## config.mk

```make
export PLATFORM = ihp-sg13g2
export DESIGN_NAME = rgb_layer_ctrl
export DESIGN_NICKNAME = d
export VERILOG_FILES = /design/src/rtl/rgb_layer_ctrl.sv
export SDC_FILE = /design/constraint.sdc
export NUM_CORES = 1
export LEC_CHECK = 0
export ABC_CLOCK_PERIOD_IN_PS = 1300
export BUFFER_PORTS_ARGS = -buffer_cell sg13g2_buf_2
export CORE_ASPECT_RATIO = 1.2
export CORE_MARGIN = 20
export CORE_UTILIZATION = 45
export DETAILED_ROUTE_END_ITERATION = 12
export GPL_TIMING_DRIVEN = 0
export HOLD_SLACK_MARGIN = 0.02
export SYNTH_ARGS = -nofsm -noshare
export SYNTH_HDL_FRONTEND = slang
export SYNTH_SLANG_ARGS = --single-unit
```

## constraint.sdc

```tcl
create_clock -name clk -period 1.3 [get_ports clk]
set_clock_uncertainty 0.05 [all_clocks]
set_input_delay 0 -clock clk [delete_from_list [all_inputs] [get_ports clk]]
set_output_delay 0 -clock clk [all_outputs]
set_load 0.005 [all_outputs]
```

## src/rtl/rgb_layer_ctrl.sv

```systemverilog
// rgb_layer_ctrl
// Pixel compositor controller for the VGA display path. It picks one colour
// per pixel from four overlay layers: waveform, grid, info and ball.
// Configuration is written into shadow registers. The shadow set is copied
// to the active set only on frame_start, so a visible frame never mixes two
// configurations.
//
// Ports:
//   clk          pixel clock
//   rst_n        asynchronous active-low reset
//   frame_start  one-cycle pulse at the start of vertical blank
//   vidon        visible-area flag
//   layer_on     layer hit flags (bit0 waveform, bit1 grid, bit2 info, bit3 ball)
//   cfg_valid    config write request
//   cfg_ready    config write accept (low during frame_start)
//   cfg_addr     config register address
//   cfg_data     config write data
//   cfg_pending  shadow holds writes that are not yet committed
//   rgb          registered 4:4:4 pixel colour, two cycles after its inputs
//
// Register map (shadow and active copies):
//   0..3  layer colours
//   4     priority, four 2-bit layer indices, bits[1:0] = highest slot
//   5     bits[3:0] layer enable, bits[7:4] blink enable
//   6     background colour
//   7     reserved: writes are accepted and dropped

module rgb_layer_ctrl #(
  parameter int unsigned BLINK_FRAMES = 30  // frames per blink half-period, 1..255
) (
  input  logic        clk,
  input  logic        rst_n,
  input  logic        frame_start,
  input  logic        vidon,
  input  logic [3:0]  layer_on,
  input  logic        cfg_valid,
  output logic        cfg_ready,
  input  logic [2:0]  cfg_addr,
  input  logic [11:0] cfg_data,
  output logic        cfg_pending,
  output logic [11:0] rgb
);

  localparam logic [3:0][11:0] RST_COLS  = {12'hF00, 12'hFF0, 12'h999, 12'h0F0};
  localparam logic [7:0]       RST_PRIO  = 8'hE4;
  localparam logic [3:0]       RST_EN    = 4'hF;
  localparam logic [3:0]       RST_BLINK = 4'h0;
  localparam logic [11:0]      RST_BG    = 12'h000;
  localparam logic [7:0]       BLINK_LAST = 8'(BLINK_FRAMES - 1);

  // shadow set
  logic [3:0][11:0] sh_col;
  logic [7:0]       sh_prio;
  logic [3:0]       sh_en;
  logic [3:0]       sh_blink;
  logic [11:0]      sh_bg;

  // active set
  logic [3:0][11:0] act_col;
  logic [7:0]       act_prio;
  logic [3:0]       act_en;
  logic [3:0]       act_blink;
  logic [11:0]      act_bg;

  logic        cfg_write;
  logic        pending_q;
  logic [7:0]  blink_cnt;
  logic        blink_phase;
  logic [3:0]  eff;
  logic        s1_vid;
  logic [3:0]  s1_eff;
  logic [11:0] pix;
  logic        hit;
  logic [1:0]  idx;
  logic [11:0] rgb_q;

  // Writes are refused during frame_start so a write can never race the
  // commit. A held request simply lands one cycle later.
  assign cfg_ready = ~frame_start;
  assign cfg_write = cfg_valid & cfg_ready;

  always_ff @(posedge clk or negedge rst_n) begin
    if (!rst_n) begin
      sh_col   <= RST_COLS;
      sh_prio  <= RST_PRIO;
      sh_en    <= RST_EN;
      sh_blink <= RST_BLINK;
      sh_bg    <= RST_BG;
    end else if (cfg_write) begin
      case (cfg_addr)
        3'd0, 3'd1, 3'd2, 3'd3: sh_col[cfg_addr[1:0]] <= cfg_data;
        3'd4:    sh_prio <= cfg_data[7:0];
        3'd5:    {sh_blink, sh_en} <= cfg_data[7:0];
        3'd6:    sh_bg <= cfg_data;
        default: ;
      endcase
    end
  end

  // Writes to the reserved address leave nothing to commit, so they do not
  // raise pending.
  always_ff @(posedge clk or negedge rst_n) begin
    if (!rst_n) begin
      pending_q <= 1'b0;
    end else if (frame_start) begin
      pending_q <= 1'b0;
    end else if (cfg_write && (cfg_addr != 3'd7)) begin
      pending_q <= 1'b1;
    end
  end

  assign cfg_pending = pending_q;

  always_ff @(posedge clk or negedge rst_n) begin
    if (!rst_n) begin
      act_col   <= RST_COLS;
      act_prio  <= RST_PRIO;
      act_en    <= RST_EN;
      act_blink <= RST_BLINK;
      act_bg    <= RST_BG;
    end else if (frame_start) begin
      act_col   <= sh_col;
      act_prio  <= sh_prio;
      act_en    <= sh_en;
      act_blink <= sh_blink;
      act_bg    <= sh_bg;
    end
  end

  // The frame counter runs whether or not any layer blinks. The blink
  // enables only mask layers, so enabling blink later starts in a phase
  // that is already running.
  always_ff @(posedge clk or negedge rst_n) begin
    if (!rst_n) begin
      blink_cnt   <= 8'd0;
      blink_phase <= 1'b0;
    end else if (frame_start) begin
      if (blink_cnt >= BLINK_LAST) begin
        blink_cnt   <= 8'd0;
        blink_phase <= ~blink_phase;
      end else begin
        blink_cnt <= blink_cnt + 8'd1;
      end
    end
  end

  assign eff = layer_on & act_en & ~(act_blink & {4{blink_phase}});

  always_ff @(posedge clk or negedge rst_n) begin
    if (!rst_n) begin
      s1_vid <= 1'b0;
      s1_eff <= 4'h0;
    end else begin
      s1_vid <= vidon;
      s1_eff <= eff;
    end
  end

  // Walk the priority slots from highest to lowest and take the first hit.
  // Duplicate indices just re-test the same layer. A layer that is missing
  // from the order can never win.
  always_comb begin
    pix = act_bg;
    hit = 1'b0;
    idx = 2'd0;
    for (int s = 0; s < 4; s++) begin
      idx = act_prio[2*s +: 2];
      if (!hit && s1_eff[idx]) begin
        pix = act_col[idx];
        hit = 1'b1;
      end
    end
  end

  always_ff @(posedge clk or negedge rst_n) begin
    if (!rst_n) begin
      rgb_q <= 12'h000;
    end else begin
      rgb_q <= s1_vid ? pix : 12'h000;
    end
  end

  assign rgb = rgb_q;

endmodule

```

==> run summary <==
Critical R2R Launch - act_prio[0]$_DFFE_PN0P_
CTS tree - done
proportion of layout cells with a drive suffix above 1 - 16.2%
GRT Metal3 Usage - 13.5%
most frequent cells in the layout - dfrbpq_1, buf_1, mux2_1, o21ai_1, nand2_1
reg-to-reg setup timing slack - -80 ps
synth unique cells - 25
diode count - 0
total die area - 50,700 sq um
Wirelength per Cell - 38.3 microns
row cnt - 52
hold depth - 6
Synth Area per Inst - 22.7 sq um
H-tree Lvls - 5
CTS Sinks - 176
via count - 6,419
fin area - 18,700 sq um
Vias/cell - 7.14
core area - 33,100 sq um
min cycle time layout - 1380 ps
worst slew pin tran - 321 ps
DRC Markers - 0
Leak - 1050 nW
global routing Metal2 resource utilization - 23.7%
crit end category - flop
Placed Area - 16,200 sq um
initial antenna violation count - 0
largest net degree at the start of global routing - 17
Worst Hold Launch - frame_start
CTS buffer count - 49
final net count - 909
Max Slew Vio Count - 0
Max Cap Viol - 0
CTS max path bufs - 3
WL final - 34,500 microns
n_taps - 0
Critical Path RT - 1470 ps
leading cell type in the layout, fill and taps excluded - dfrbpq_1
critical path arrival - 1550 ps
die width - 209 microns
critical path peak fanout - 7
Antenna Nets Post-Route - 0
clock insertion delay at the later pin of the skew report - 380 ps
HP Class - in -> reg
Hold WS - 78.0 ps
gr busiest metal - Metal2
IO buf count - 30
peak supply drop - 10.5 mV
RSZ-0062 raised after global routing - true
Worst setup SP type - flop
status - complete, but fails checks
Mapped Cells - 680
first-pass GRT wire length - 51,400 microns
Die Y - 243 microns
initial core utilization - 46.5%
hold endpoint - sh_bg[5]$_DFFE_PN0P_
Syn-to-layout area delta - 21.6%
failing checks - fanout limit, setup timing
FF-to-FF End - rgb[3]$_DFF_PN0_
initial drt markers - 413
pwr dens - 1040 nW/um^2
Congestion Overflow GR - 0
Max Clk Rate - 723 MHz
# IOs - 38
placed wire-length estimate - 25,800 microns
CTS clk-pin slew, worst paths - 30 ps
Slew HR - 87.2%
CP Class - reg -> reg
Netlist Area Pre-Place - 15,400 sq um
Final setup viols - 9
fillcell total - 1,664
Metal4 Usage GRT - 0.986%
R2R cell count - 9
GPL Wtd Cong - 0.499
clk root buf - buf_8
final hold vios - 0
sequential share of the synthesized area - 56.0%
max-fanout violation count - 1
Ys Warns - 1
Yosys reg bits - 176
setup slack after layout - -83.1 ps
syn nets - 704
global-route usage over all layers - 9.20%
Pre-antenna DRT Iters - 5
vias in the first global route - 6,658
crit share post-route - 106%
where the power goes:
part | switching, mW | total [mW] | internal (mW)
clock network | 1.80 | 5.49 | 3.69
logic | 1.92 | 4.38 | 2.46
registers | 0.562 | 9.62 | 9.05
how the worst max path moves through the flow:
| stage | startpoint | slack, ps | endpoint | cells past startpoint |
|---|---|---|---|---|
| finish | act_prio[0]$_DFFE_PN0P_ | -80 | rgb[3]$_DFF_PN0_ | 9 |
| global route | act_prio[3]$_DFFE_PN0P_ | -120 | rgb[7]$_DFF_PN0_ | 10 |
| CTS | act_prio[4]$_DFFE_PN0P_ | -110 | rgb[7]$_DFF_PN0_ | 11 |
| detailed placement | act_prio[4]$_DFFE_PN0P_ | -490 | rgb[6]$_DFF_PN0_ | 10 |
| global placement | rst_n | -1080 | act_col[22]$_DFFE_PN0P_ | 1 |
| floorplan | act_prio[4]$_DFFE_PN0P_ | 130 | rgb[4]$_DFF_PN0_ | 9 |
worst max-delay path: stages, from the launching register on:
cell and delay [ps]:
dfrbpq_2 180, buf_8 80, mux4_1 240, buf_8 100, nor2_2 60, and2_1 110, buf_8 90, buf_2 80
a21oi_1 30, a221oi_1 200
layer usage:
layer	part of all wire, %	wire length, microns
Metal3	42	14500
Metal5	0.21	74
Metal4	6.3	2160
Metal2	51	17700
per-stage QoR:
step                      setup WS, ps  utilization (%)  instances  total power [mW]  TNS, ps
after floorplan                    135                -        680              12.3        0
after global placement           -1080             47.3        710              13.3  -177900
after detailed placement          -487             48.9        781              13.5   -14570
after CTS                         -107             56.2        888              19.4     -704
after global routing              -119             56.6        899              20.2     -875
final                            -83.1             56.6        899              19.5     -299
synthesized netlist by cell type:
master | instances | area [sq um]
a21oi_1 | 26 | 236
a221oi_1 | 10 | 145
and2_1 | 2 | 18.1
buf_1 | 28 | 203
buf_16 | 1 | 45.4
buf_2 | 15 | 136
buf_4 | 11 | 160
buf_8 | 6 | 142
dfrbpq_1 | 176 | 8620
inv_1 | 46 | 250
mux2_1 | 90 | 1630
mux4_1 | 52 | 1980
nand2_1 | 84 | 610
nand2b_1 | 4 | 36.3
nand3_1 | 10 | 90.7
nand3b_1 | 3 | 38.1
nand4_1 | 2 | 21.8
nor2_1 | 16 | 116
nor2_2 | 1 | 10.9
nor2b_1 | 1 | 9.07
nor2b_2 | 2 | 25.4
nor3_1 | 2 | 18.1
o21ai_1 | 88 | 798
xnor2_1 | 1 | 14.5
xor2_1 | 3 | 43.5
layout make-up:
| class | instances | area [sq um] | share of cell area, % |
|---|---|---|---|
| clock inverter | 16 | 87.1 | 0.465 |
| sequential | 176 | 8630 | 46.0 |
| timing repair buffer | 155 | 1660 | 8.88 |
| inverter | 46 | 250 | 1.34 |
| buffer | 60 | 733 | 3.91 |
| multi-input combinational | 397 | 5880 | 31.4 |
| clock buffer | 49 | 1500 | 8.03 |
cell families (layout without fill, tap and decap cells):
kind of cell	after synthesis	count (layout)	share of synthesized area (%)
AO/OA/AOI/OAI	124	124	7.66
XOR/XNOR	4	4	0.377
buffers and inverters	107	326	6.08
flip-flops	176	176	56.0
multiplexers	142	142	23.5
AND/OR/NAND/NOR	127	127	6.45
registers in the layout, summed over array words and instances (netlist names), 5 cells and up:
signal	cells
sh_bg	12
rgb	12
act_prio	8
act_bg	12
blink_cnt	5
act_col	48
sh_col	48
sh_prio	8
repair_timing:
action / 4_1_cts / 5_1_grt
setup endpoints to repair: 13 / 24
endpoints found under the hold margin: 89 / 0
pin swaps: 11 / 4
gates resized for setup: 46 / 18
setup buffers: 13 / 13
hold buffers: 29 / 0
Note: power is estimated with default switching activity, not from simulation.
